--- src/rtl/mem_pkg.sv ---
// rtl/mem_pkg.sv - shared size codes, FSM encoding and lane-mask helper for mem_responder
// Purpose: common definitions imported by the memory responder and its lane-merge helper.
// Ports: none (package).
package mem_pkg;

  localparam logic [1:0] SZ_WORD = 2'b00;
  localparam logic [1:0] SZ_HALF = 2'b01;
  localparam logic [1:0] SZ_BYTE = 2'b10;
  localparam logic [1:0] SZ_RSVD = 2'b11;

  typedef enum logic [1:0] {
    ST_IDLE   = 2'd0,
    ST_ACCESS = 2'd1,
    ST_MERGE  = 2'd2,
    ST_RESP   = 2'd3
  } state_e;

  // One bit per byte lane touched by an access of the given size at byte offset off.
  // Assumes the access is aligned; misaligned requests never reach the datapath.
  function automatic logic [3:0] lane_mask(input logic [1:0] size, input logic [1:0] off);
    logic [3:0] m;
    m = 4'h0;
    case (size)
      SZ_WORD: m = 4'hF;
      SZ_HALF: m = off[1] ? 4'hC : 4'h3;
      SZ_BYTE: m = 4'b0001 << off;
      default: m = 4'h0;
    endcase
    return m;
  endfunction

endpackage

--- src/rtl/mem_responder_if.sv ---
// rtl/mem_responder_if.sv - request/response bus between CPU memory port and mem_responder
// Purpose: bundles the valid/ready request channel and the single-cycle response strobe.
// Signals: req_valid/req_ready handshake; req_we, req_size, req_addr, req_wdata request fields;
//          rsp_valid strobe with rsp_err and rsp_rdata.
// Modports: master = requester (CPU side), slave = responder (memory side).
interface mem_responder_if;
  logic        req_valid;
  logic        req_ready;
  logic        req_we;
  logic [1:0]  req_size;
  logic [31:0] req_addr;
  logic [31:0] req_wdata;
  logic        rsp_valid;
  logic        rsp_err;
  logic [31:0] rsp_rdata;

  modport master (
    output req_valid, req_we, req_size, req_addr, req_wdata,
    input  req_ready, rsp_valid, rsp_err, rsp_rdata
  );

  modport slave (
    input  req_valid, req_we, req_size, req_addr, req_wdata,
    output req_ready, rsp_valid, rsp_err, rsp_rdata
  );
endinterface

--- src/rtl/mem_lane_merge.sv ---
// rtl/mem_lane_merge.sv - combinational byte-lane merge (stores) and extract (loads)
// Purpose: little-endian lane handling for word/half/byte accesses.
// Ports: i_word    current 32-bit storage word
//        i_off     byte offset addr[1:0]
//        i_size    access size code
//        i_item    store item in the low bits
//        o_merged  i_word with i_item substituted in the addressed lane(s)
//        o_extract addressed item, zero-extended
module mem_lane_merge
  import mem_pkg::*;
(
  input  logic [31:0] i_word,
  input  logic [1:0]  i_off,
  input  logic [1:0]  i_size,
  input  logic [31:0] i_item,
  output logic [31:0] o_merged,
  output logic [31:0] o_extract
);

  logic [4:0]  w_shamt;
  logic [3:0]  w_mask;
  logic [31:0] w_bitmask;
  logic [31:0] w_item_sh;
  logic [31:0] w_word_sh;

  assign w_shamt   = {i_off, 3'b000};
  assign w_mask    = lane_mask(i_size, i_off);
  assign w_bitmask = {{8{w_mask[3]}}, {8{w_mask[2]}}, {8{w_mask[1]}}, {8{w_mask[0]}}};

  // Item moves up into its lane; only the masked lanes of it survive.
  assign w_item_sh = i_item << w_shamt;
  assign o_merged  = (i_word & ~w_bitmask) | (w_item_sh & w_bitmask);

  // Addressed lane moves down to bit 0 and is trimmed to the access width.
  assign w_word_sh = i_word >> w_shamt;

  always_comb begin
    o_extract = w_word_sh;
    case (i_size)
      SZ_HALF: o_extract = w_word_sh & 32'h0000_FFFF;
      SZ_BYTE: o_extract = w_word_sh & 32'h0000_00FF;
      default: o_extract = w_word_sh;
    endcase
  end

endmodule

--- src/rtl/mem_responder.sv ---
// rtl/mem_responder.sv - memory-side responder with wait states and sub-word read-modify-write
// Purpose: owns the storage array, accepts one request at a time and answers with a one-cycle
//          response; sub-word stores run as read-merge-write; bad requests are rejected early.
// Ports: clk    single clock, rising edge
//        reset  asynchronous active-low reset
//        bus    mem_responder_if.slave (request handshake + response strobe)
// Parameters: DEPTH_WORDS storage words, WAIT extra cycles per array touch (0..15).
module mem_responder
  import mem_pkg::*;
#(
  parameter int DEPTH_WORDS = 64,
  parameter int WAIT        = 1
) (
  input  logic           clk,
  input  logic           reset,
  mem_responder_if.slave bus
);

  localparam int          AW       = (DEPTH_WORDS > 1) ? $clog2(DEPTH_WORDS) : 1;
  localparam logic [32:0] BYTE_CAP = 33'(DEPTH_WORDS * 4);
  localparam logic [3:0]  WAIT_CNT = 4'(WAIT);

  state_e      r_state;
  state_e      w_state_nxt;
  logic [3:0]  r_cnt;
  logic        r_we;
  logic [1:0]  r_size;
  logic [1:0]  r_off;
  logic [AW-1:0] r_idx;
  logic [31:0] r_wdata;
  logic [31:0] r_buf;
  logic [31:0] r_rdata;
  logic        r_err;
  logic [31:0] r_mem [DEPTH_WORDS];

  logic        w_req_err;
  logic        w_ready;
  logic        w_accept;
  logic        w_cnt_dec;
  logic        w_cap_load;
  logic        w_cap_buf;
  logic        w_mem_we;
  logic [31:0] w_mem_wdata;
  logic [31:0] w_mem_rd;
  logic [31:0] w_merge_word;
  logic [31:0] w_merged;
  logic [31:0] w_extract;

  // Range check uses the full 32-bit address so high garbage bits cannot alias into the array.
  assign w_req_err = (bus.req_size == SZ_RSVD)
                   | ((bus.req_size == SZ_HALF) & bus.req_addr[0])
                   | ((bus.req_size == SZ_WORD) & (bus.req_addr[1:0] != 2'b00))
                   | ({1'b0, bus.req_addr} >= BYTE_CAP);

  assign w_mem_rd     = r_mem[r_idx];
  // MERGE works from the snapshot taken in ACCESS; loads extract straight from the array.
  assign w_merge_word = (r_state == ST_MERGE) ? r_buf : w_mem_rd;

  mem_lane_merge u_lane_merge (
    .i_word    (w_merge_word),
    .i_off     (r_off),
    .i_size    (r_size),
    .i_item    (r_wdata),
    .o_merged  (w_merged),
    .o_extract (w_extract)
  );

  always_ff @(posedge clk or negedge reset) begin
    if (!reset) begin
      r_state <= ST_IDLE;
    end else begin
      r_state <= w_state_nxt;
    end
  end

  always_comb begin
    w_state_nxt = r_state;
    w_ready     = 1'b0;
    w_accept    = 1'b0;
    w_cnt_dec   = 1'b0;
    w_cap_load  = 1'b0;
    w_cap_buf   = 1'b0;
    w_mem_we    = 1'b0;
    w_mem_wdata = r_wdata;
    unique case (r_state)
      ST_IDLE: begin
        w_ready = 1'b1;
        if (bus.req_valid) begin
          w_accept    = 1'b1;
          w_state_nxt = w_req_err ? ST_RESP : ST_ACCESS;
        end
      end
      ST_ACCESS: begin
        if (r_cnt != 4'd0) begin
          w_cnt_dec = 1'b1;
        end else if (!r_we) begin
          w_cap_load  = 1'b1;
          w_state_nxt = ST_RESP;
        end else if (r_size == SZ_WORD) begin
          w_mem_we    = 1'b1;
          w_state_nxt = ST_RESP;
        end else begin
          w_cap_buf   = 1'b1;
          w_state_nxt = ST_MERGE;
        end
      end
      ST_MERGE: begin
        w_mem_we    = 1'b1;
        w_mem_wdata = w_merged;
        w_state_nxt = ST_RESP;
      end
      ST_RESP: begin
        w_state_nxt = ST_IDLE;
      end
    endcase
  end

  always_ff @(posedge clk or negedge reset) begin
    if (!reset) begin
      r_cnt   <= 4'd0;
      r_we    <= 1'b0;
      r_size  <= SZ_WORD;
      r_off   <= 2'b00;
      r_idx   <= '0;
      r_wdata <= 32'h0;
      r_buf   <= 32'h0;
      r_rdata <= 32'h0;
      r_err   <= 1'b0;
    end else begin
      if (w_accept) begin
        r_we    <= bus.req_we;
        r_size  <= bus.req_size;
        r_off   <= bus.req_addr[1:0];
        r_idx   <= bus.req_addr[AW+1:2];
        r_wdata <= bus.req_wdata;
        r_err   <= w_req_err;
        r_cnt   <= WAIT_CNT;
        if (w_req_err) begin
          r_rdata <= 32'h0;
        end
      end
      if (w_cnt_dec) begin
        r_cnt <= r_cnt - 4'd1;
      end
      if (w_cap_load) begin
        r_rdata <= w_extract;
      end
      if (w_cap_buf) begin
        r_buf <= w_mem_rd;
      end
    end
  end

  // Storage keeps its contents across reset; writes are only issued from ACCESS/MERGE,
  // which reset forces out of, so an aborted store never lands.
  always_ff @(posedge clk) begin
    if (w_mem_we) begin
      r_mem[r_idx] <= w_mem_wdata;
    end
  end

  assign bus.req_ready = w_ready;
  assign bus.rsp_valid = (r_state == ST_RESP);
  assign bus.rsp_err   = r_err & (r_state == ST_RESP);
  assign bus.rsp_rdata = r_rdata;

endmodule

--- src/flat_wrapper.sv ---
// flat-port wrapper written by rule: the top's interface ports become plain ports
module mem_responder_flat import mem_pkg::*;
#(
  parameter int DEPTH_WORDS = 64,
  parameter int WAIT        = 1
)
  (clk, reset, bus_req_valid, bus_req_we, bus_req_size, bus_req_addr, bus_req_wdata, bus_req_ready, bus_rsp_valid, bus_rsp_err, bus_rsp_rdata);
  mem_responder_if bus_i ();
  input  logic clk;
  input  logic reset;
  input wire logic [$bits(bus_i.req_valid)-1:0] bus_req_valid;
  input wire logic [$bits(bus_i.req_we)-1:0] bus_req_we;
  input wire logic [$bits(bus_i.req_size)-1:0] bus_req_size;
  input wire logic [$bits(bus_i.req_addr)-1:0] bus_req_addr;
  input wire logic [$bits(bus_i.req_wdata)-1:0] bus_req_wdata;
  output wire logic [$bits(bus_i.req_ready)-1:0] bus_req_ready;
  output wire logic [$bits(bus_i.rsp_valid)-1:0] bus_rsp_valid;
  output wire logic [$bits(bus_i.rsp_err)-1:0] bus_rsp_err;
  output wire logic [$bits(bus_i.rsp_rdata)-1:0] bus_rsp_rdata;
  assign bus_i.req_valid = bus_req_valid;
  assign bus_i.req_we = bus_req_we;
  assign bus_i.req_size = bus_req_size;
  assign bus_i.req_addr = bus_req_addr;
  assign bus_i.req_wdata = bus_req_wdata;
  assign bus_req_ready = bus_i.req_ready;
  assign bus_rsp_valid = bus_i.rsp_valid;
  assign bus_rsp_err = bus_i.rsp_err;
  assign bus_rsp_rdata = bus_i.rsp_rdata;
  mem_responder #(.DEPTH_WORDS(DEPTH_WORDS), .WAIT(WAIT)) u_core (.clk(clk), .reset(reset), .bus(bus_i));
endmodule
--- config.mk ---
export PLATFORM = asap7
export DESIGN_NAME = mem_responder_flat
export DESIGN_NICKNAME = d
export VERILOG_FILES = /design/src/rtl/mem_pkg.sv /design/src/rtl/mem_responder_if.sv /design/src/rtl/mem_lane_merge.sv /design/src/rtl/mem_responder.sv /design/src/flat_wrapper.sv
export SDC_FILE = /design/constraint.sdc
export NUM_CORES = 2
export LEC_CHECK = 0
export ABC_CLOCK_PERIOD_IN_PS = 575
export BUFFER_PORTS_ARGS = -buffer_cell BUFx4_ASAP7_75t_R
export CAP_MARGIN = 5
export CORE_MARGIN = 2
export CORE_UTILIZATION = 40
export CORNER = TC
export CTS_CLUSTER_DIAMETER = 40
export DETAILED_ROUTE_END_ITERATION = 7
export GPL_ROUTABILITY_DRIVEN = 0
export SLEW_MARGIN = 20
export SYNTH_ARGS = -nofsm -noshare
export SYNTH_HDL_FRONTEND = slang
export SYNTH_SLANG_ARGS = --single-unit
export TNS_END_PERCENT = 100
--- constraint.sdc ---
# times in ps, capacitances in fF
create_clock -name clk -period 575 [get_ports clk]
set_input_delay 143.75 -clock clk [delete_from_list [all_inputs] [get_ports clk]]
set_output_delay 143.75 -clock clk [all_outputs]
set_load 0.5 [all_outputs]
* Word-level counts from Yosys, hierarchy flattened *
Memories as Yosys holds them, arrays and structs flattened.
Cells that the tools add are included.

word-level totals
  bits of input ports = 70
  output and inout port bits = 35
  memories kept = 1
  memory bits (read-only) = 0
  RAM bits = 2048
  word-level logic and storage cells = 79
  flip-flop bits (word level) = 114
  bits in latches = 0

memories
  name          depth  width  rd ports  clocked after Yosys merged registers in  wr ports  line                 text
  u_core.r_mem  64     32     1         0                                        1         mem_responder.sv:34  logic [31:0] r_mem [DEPTH_WORDS];

cells by class
  multipliers = 0
  reduce and logical (&&, ||, !) cells = 10
  muxes and demuxes = 34
  shifts and indexed selects = 3
  order comparisons = 1
  eq/ne operators = 9
  add/sub/neg operators = 1
  divide/modulo/power cells = 0
  bitwise gates (word level) = 10

operator list
  operator                                                                 count
  32-bit two-way mux                                                       5
  32-bit bitwise AND                                                       2
  32-bit one-hot mux with 2 select lines                                   1
  32-bit by 9-bit >= comparator with 1-bit output (second input constant)  1
  32-bit NOT                                                               1
  32-bit bitwise OR                                                        1
  32-bit by 5-bit left shift with 32-bit output                            1
  32-bit by 5-bit right shift with 32-bit output                           1
  1-bit two-way mux                                                        18
  4-bit two-way mux                                                        3
  4-bit one-hot mux with 3 select lines                                    1
  2-bit equality test (second input constant)                              4
  2-bit two-way mux                                                        4
  2-bit one-hot mux with 4 select lines                                    1
  2-bit nonzero test                                                       4
  2-bit by 1-bit equality test with 1-bit output (second input constant)   3
  2-bit zero test                                                          3
  2-bit inequality test (second input constant)                            2
  2-bit AND reduction                                                      2
  4-bit nonzero test                                                       1
  1-bit by 2-bit left shift with 4-bit output (first input constant)       1
  4-bit by 1-bit subtractor with 4-bit output (second input constant)      1
  1-bit bitwise AND                                                        3
  1-bit bitwise OR                                                         3
  1-bit one-hot mux with 2 select lines                                    1

* Longest topological paths before layout *
  depth in word-level cells = 8
  mapped depth = 12

* Cells and area by module *
A second synthesis with hierarchy kept.

second synthesis, totals
  cell total of the unflattened synthesis = 10991
  area total of the unflattened synthesis = 1528.421 um^2

modules (own cells, without submodules)
  module          cells each  times used  area each (um^2)  seq. area each (um^2)
  mem_responder   10738       1           1503.315          640.412
  mem_lane_merge  253         1           25.107            0.000

* Least setup slack after synthesis *
No wires, ideal clock.

  path type = in2reg
  start = input bus_req_addr[23]
  end = register u_core.r_rdata[7], in the netlist u_core.bus.rsp_rdata[7]
  arrival = 445.6 ps
  path slack = 106.8 ps
  cell stages on the path = 9
  required time = 552.4 ps
  cells stage by stage = OR4x1 > OR5x1 > OR5x1 > OR4x1 > AO21x1 > BUFx6f > OA21x2 > OA211x2 > NOR3x2

on the way
  word-level cells in the longest chain between the ends = 4

ends and longest elaborated chain
  element                                          line                  text
  from (decl)                                      flat_wrapper.sv:14    input wire logic [$bits(bus_i.req_addr)-1:0] bus_req_addr;
  32-bit by 9-bit >= comparator with 1-bit output  mem_responder.sv:53   | ({1'b0, bus.req_addr} >= BYTE_CAP);
  1-bit bitwise OR                                 mem_responder.sv:53
  2-bit nonzero test (no source line)              n/a
  2-bit AND reduction (no source line)             n/a
  to (signal assigned)                             mem_responder.sv:146  r_rdata <= w_extract;
  to (decl)                                        mem_responder.sv:32   logic [31:0] r_rdata;

No other way between the ends.
A chain may end at the register's enable or synchronous reset.

* Worst setup path in the final report *
  start = register u_core.r_idx[1]
  end = register u_core.r_rdata[13], in the netlist u_core.bus.rsp_rdata[13]

on the way
  word-level cells in the longest chain between the ends = 5

ends and longest elaborated chain
  element                                         line                  text
  from (decl)                                     mem_responder.sv:29   logic [AW-1:0] r_idx;
  from (signal assigned)                          mem_responder.sv:134  r_idx <= bus.req_addr[AW+1:2];
  memory read 64 x 32 bit                         n/a
  32-bit two-way mux                              mem_responder.sv:57   assign w_merge_word = (r_state == ST_MERGE) ? r_buf : w_mem_rd;
  32-bit by 5-bit right shift with 32-bit output  mem_lane_merge.sv:35  assign w_word_sh = i_word >> w_shamt;
  32-bit one-hot mux with 2 select lines          mem_lane_merge.sv:39  case (i_size)
  32-bit two-way mux                              mem_responder.sv:145  if (w_cap_load) begin

No other way between the ends.

==> results_dict.tcl <==
set metrics [dict create \
    numPortBuffers 104 \
    drt-pass1-iter-count 6 \
    power_density_nw_per_um2 14700 \
    min_period_ps 559 \
    viasPerCell 9.29 \
    grt_pass1_wl_mm 62.9 \
    status "completed" \
    finalSetupViolations 0 \
    antenna_cells 0 \
    first_global_vias 89900 \
    final_common_cell "OA21x2" \
    p_seq_share_pct 34.6 \
    root_buffer "BUFx16f" \
    critical_path_class "register to register" \
    routedLengthm2_mm 17.1 \
    htree_num_levels 3 \
    routedWlPerCell_um 3.94 \
    layout-drive-gt1-share_pct 37.7 \
    synth_top_area_cell "DFFHQNx1" \
    syn-cell-area_um2 1490 \
    netSwitchingPower_w 0.00871 \
    wl_mm 45.6 \
    final_net_count 10900 \
    drv_cap 0 \
    most-common-layout-cells "2131 x OA21x2, 2048 x DFFHQNx1, 2041 x NAND2x1" \
    p_leak_nw 1570 \
    drc 0 \
    final_hold_viol_count 0 \
    multi_input_area_um2 745 \
    synth_ff_type "DFFHQNx1" \
    rsz0062_at_grt "no" \
    cts_made_buffers 121 \
    min_period_over_period_pct 97.2 \
    fin_tns_setup_ps 0 \
    crit_path_cell_trace "BUFx6f -> NAND2x2 -> BUFx24 -> BUFx24 -> BUFx6f -> OA22x2 -> OA222x2 -> AO21x1 -> AND4x1 -> AND3x1 -> AOI21x1 -> AO221x1" \
    grt_overflow 0 \
    fillers 16700 \
    die_w_um 65.0 \
    hold_path.class "input pin to register" \
    postCtsSetupBuffers 0 \
    cts.hold.buffers_added 0 \
    ctsResizeCount 0 \
    regArea_um2 640 \
    clkSinkCount 2162 \
    async_reset_ff_share_pct 5.27 \
    antenna_left 0 \
    syn_to_final_growth_pct 6.11 \
    clk_pin_slew_ps 24 \
    cp.arrival_ps 678 \
    grt_max_degree 105 \
    synthCells 10900 \
    power_frac_comb_pct 47.5 \
    drt_iter0_drc 2602 \
    clkLatencyLatePin_ps 135 \
    swShare_pct 37.4 \
    slowest_stage "DFFASRHQNx1" \
    worst_hold_slack_ps 35.7 \
    cp_max_fo 72 \
    dr_wl_m4_mm 6.02 \
    yosysSeqAreaShare_pct 43.0 \
    startpoint_type "register" \
    die_h_um 65.0 \
    die_area_um2 4230 \
    synth_top_cell_area_share_pct 40.1 \
    relSlewSlack_pct 22.7 \
    tightest_slew_ps 247 \
    synth.avg_cell_area_um2 0.136 \
    reg2reg_setup_slack_ps 16 \
    vias 107000 \
    intPower_w 0.0146 \
    track_usage_pct 12.3 \
    io_pins 105 \
    required_ps 694 \
    m3_length_mm 21.7 \
    slew_violations 0 \
    yosys_warnings 1 \
    pwr-share-clk_pct 17.9 \
    vdd_drop_max_v 0.00620 \
    coreArea_um2 3700 \
    synth_cell_type_count 51 \
    clk_path_buf_depth 4 \
    slowest_delay_ps 61 \
    ys_seq_elements 2162 \
    initial_core_util_pct 40.2 \
    max_freq_mhz 1790 \
    setup.worst_path.end_class "register" \
    place_hpwl_mm 30.3 \
    tritoncts "done" \
    rows 225 \
    ys_top_cells_by_area "DFFHQNx1 40%, OA21x2 15%, NAND2x1 12%" \
    clock_skew_ps 19.1 \
]
## worst max-delay path, delay by kind of cell, from the launching register on
kind | cells | cell delay (ps)
compound gates | 5 | 155
simple gates | 3 | 139
flops | 1 | 61
buf+inv | 4 | 142
## synthesized netlist by cell type (14+ instances only)
| master | instances |
|---|---|
| AO32x1 | 42 |
| AOI221x1 | 28 |
| AND3x1 | 184 |
| OA211x2 | 272 |
| OR2x2 | 25 |
| AO31x2 | 56 |
| BUFx4f | 18 |
| OA22x2 | 160 |
| AO221x1 | 84 |
| OA31x2 | 48 |
| OAI21x1 | 117 |
| OR3x1 | 150 |
| OA21x2 | 2131 |
| OA222x2 | 37 |
| INVx1 | 456 |
| AO21x1 | 757 |
| BUFx3 | 106 |
| AOI21x1 | 64 |
| OA221x2 | 15 |
| AO211x2 | 63 |
| NOR2x1 | 190 |
| BUFx2 | 974 |
| NAND2x2 | 22 |
| DFFHQNx1 | 2048 |
| OR4x1 | 47 |
| NAND2x1 | 2041 |
| OAI22x1 | 252 |
| AND4x1 | 55 |
| AND2x2 | 299 |
| DFFASRHQNx1 | 114 |
| OR5x1 | 14 |
## flip-flops by register name, indices dropped and copies added (netlist names)
| name | flops |
|---|---|
| u_core.r_mem | 2048 |
| u_core.r_off | 2 |
| u_core.r_we | 1 |
| u_core.r_cnt | 4 |
| u_core.r_buf | 32 |
| u_core.r_wdata | 32 |
| u_core.r_size | 2 |
| u_core.r_err | 1 |
| u_core.r_idx | 6 |
| u_core.bus.rsp_rdata | 32 |
| u_core.r_state | 2 |
## path summary, 6_finish.rpt
kind                                           startpoint                                   end  cells after the start
hold / removal                          bus_req_wdata[15]        u_core.r_wdata[15]$_DFFE_PN0P_                      2
max in group asynchronous                           reset           u_core.r_idx[2]$_DFFE_PN0P_                      2
setup / recovery              u_core.r_idx[1]$_DFFE_PN0P_  u_core.bus.rsp_rdata[13]$_DFFE_PN0P_                     12
min in group asynchronous                           reset  u_core.bus.rsp_rdata[27]$_DFFE_PN0P_                      1
hold reg to reg            u_core.r_mem[44][10]$_DFFE_PP_        u_core.r_mem[44][10]$_DFFE_PP_                      1
setup reg to reg              u_core.r_idx[1]$_DFFE_PN0P_  u_core.bus.rsp_rdata[13]$_DFFE_PN0P_                     12
## through the flow
step                setup WS (ps)  power, W  area [um^2]  cells  utilization, %
floorplan                     107    0.0168         1490  11100               -
detailed placement           26.6    0.0191         1510  11300            40.8
finish                       16.2    0.0233         1580  11600            42.7
global route                0.430    0.0238         1580  11600            42.7
CTS                          17.6    0.0232         1580  11600            42.7
global placement             33.9    0.0190         1510  11300            40.8
## cell type report
cell class                 count  share of cell area (%)
multi-input combinational   7210                    47.1
inverter                     459                    1.29
timing repair buffer         718                    5.20
tie                          114                   0.316
sequential                  2162                    40.5
clock inverter                27                   0.165
tap                          677                    1.25
clock buffer                 194                    4.10
## logic make-up after synthesis
logic type | Yosys count | share of synthesized area (%)
buffers and inverters | 1567 | 6.98
other | 1 | 0.00294
AOI/OAI and AO/OA | 4163 | 31.8
DFF | 2162 | 43.0
and+or+nand+nor | 3047 | 18.2
## power by group through the flow
| stage | combinational [W] | sequential, W | clock [W] |
|---|---|---|---|
| final | 0.0111 | 0.00805 | 0.00417 |
| after global routing | 0.0114 | 0.00811 | 0.00429 |
| after global placement | 0.0108 | 0.00820 | 0 |
| after CTS | 0.0109 | 0.00805 | 0.00417 |
| after floorplan | 0.00869 | 0.00807 | 0 |
| after detailed placement | 0.0109 | 0.00821 | 0 |
## layer usage
| metal | track usage (%) | vias to the layer above | share of wire (%) |
|---|---|---|---|
| M5 | 1.26 | 6 | 1.5 |
| M6 | 0.142 | 0 | 0.12 |
| M4 | 4.19 | 462 | 13 |
| M2 | 29.4 | 62100 | 38 |
| M7 | 0 | - | 0 |
| M3 | 24.9 | 7779 | 48 |
| M1 | - | 37100 | - |
No activity file was read; power rests on OpenSTA's default activity.
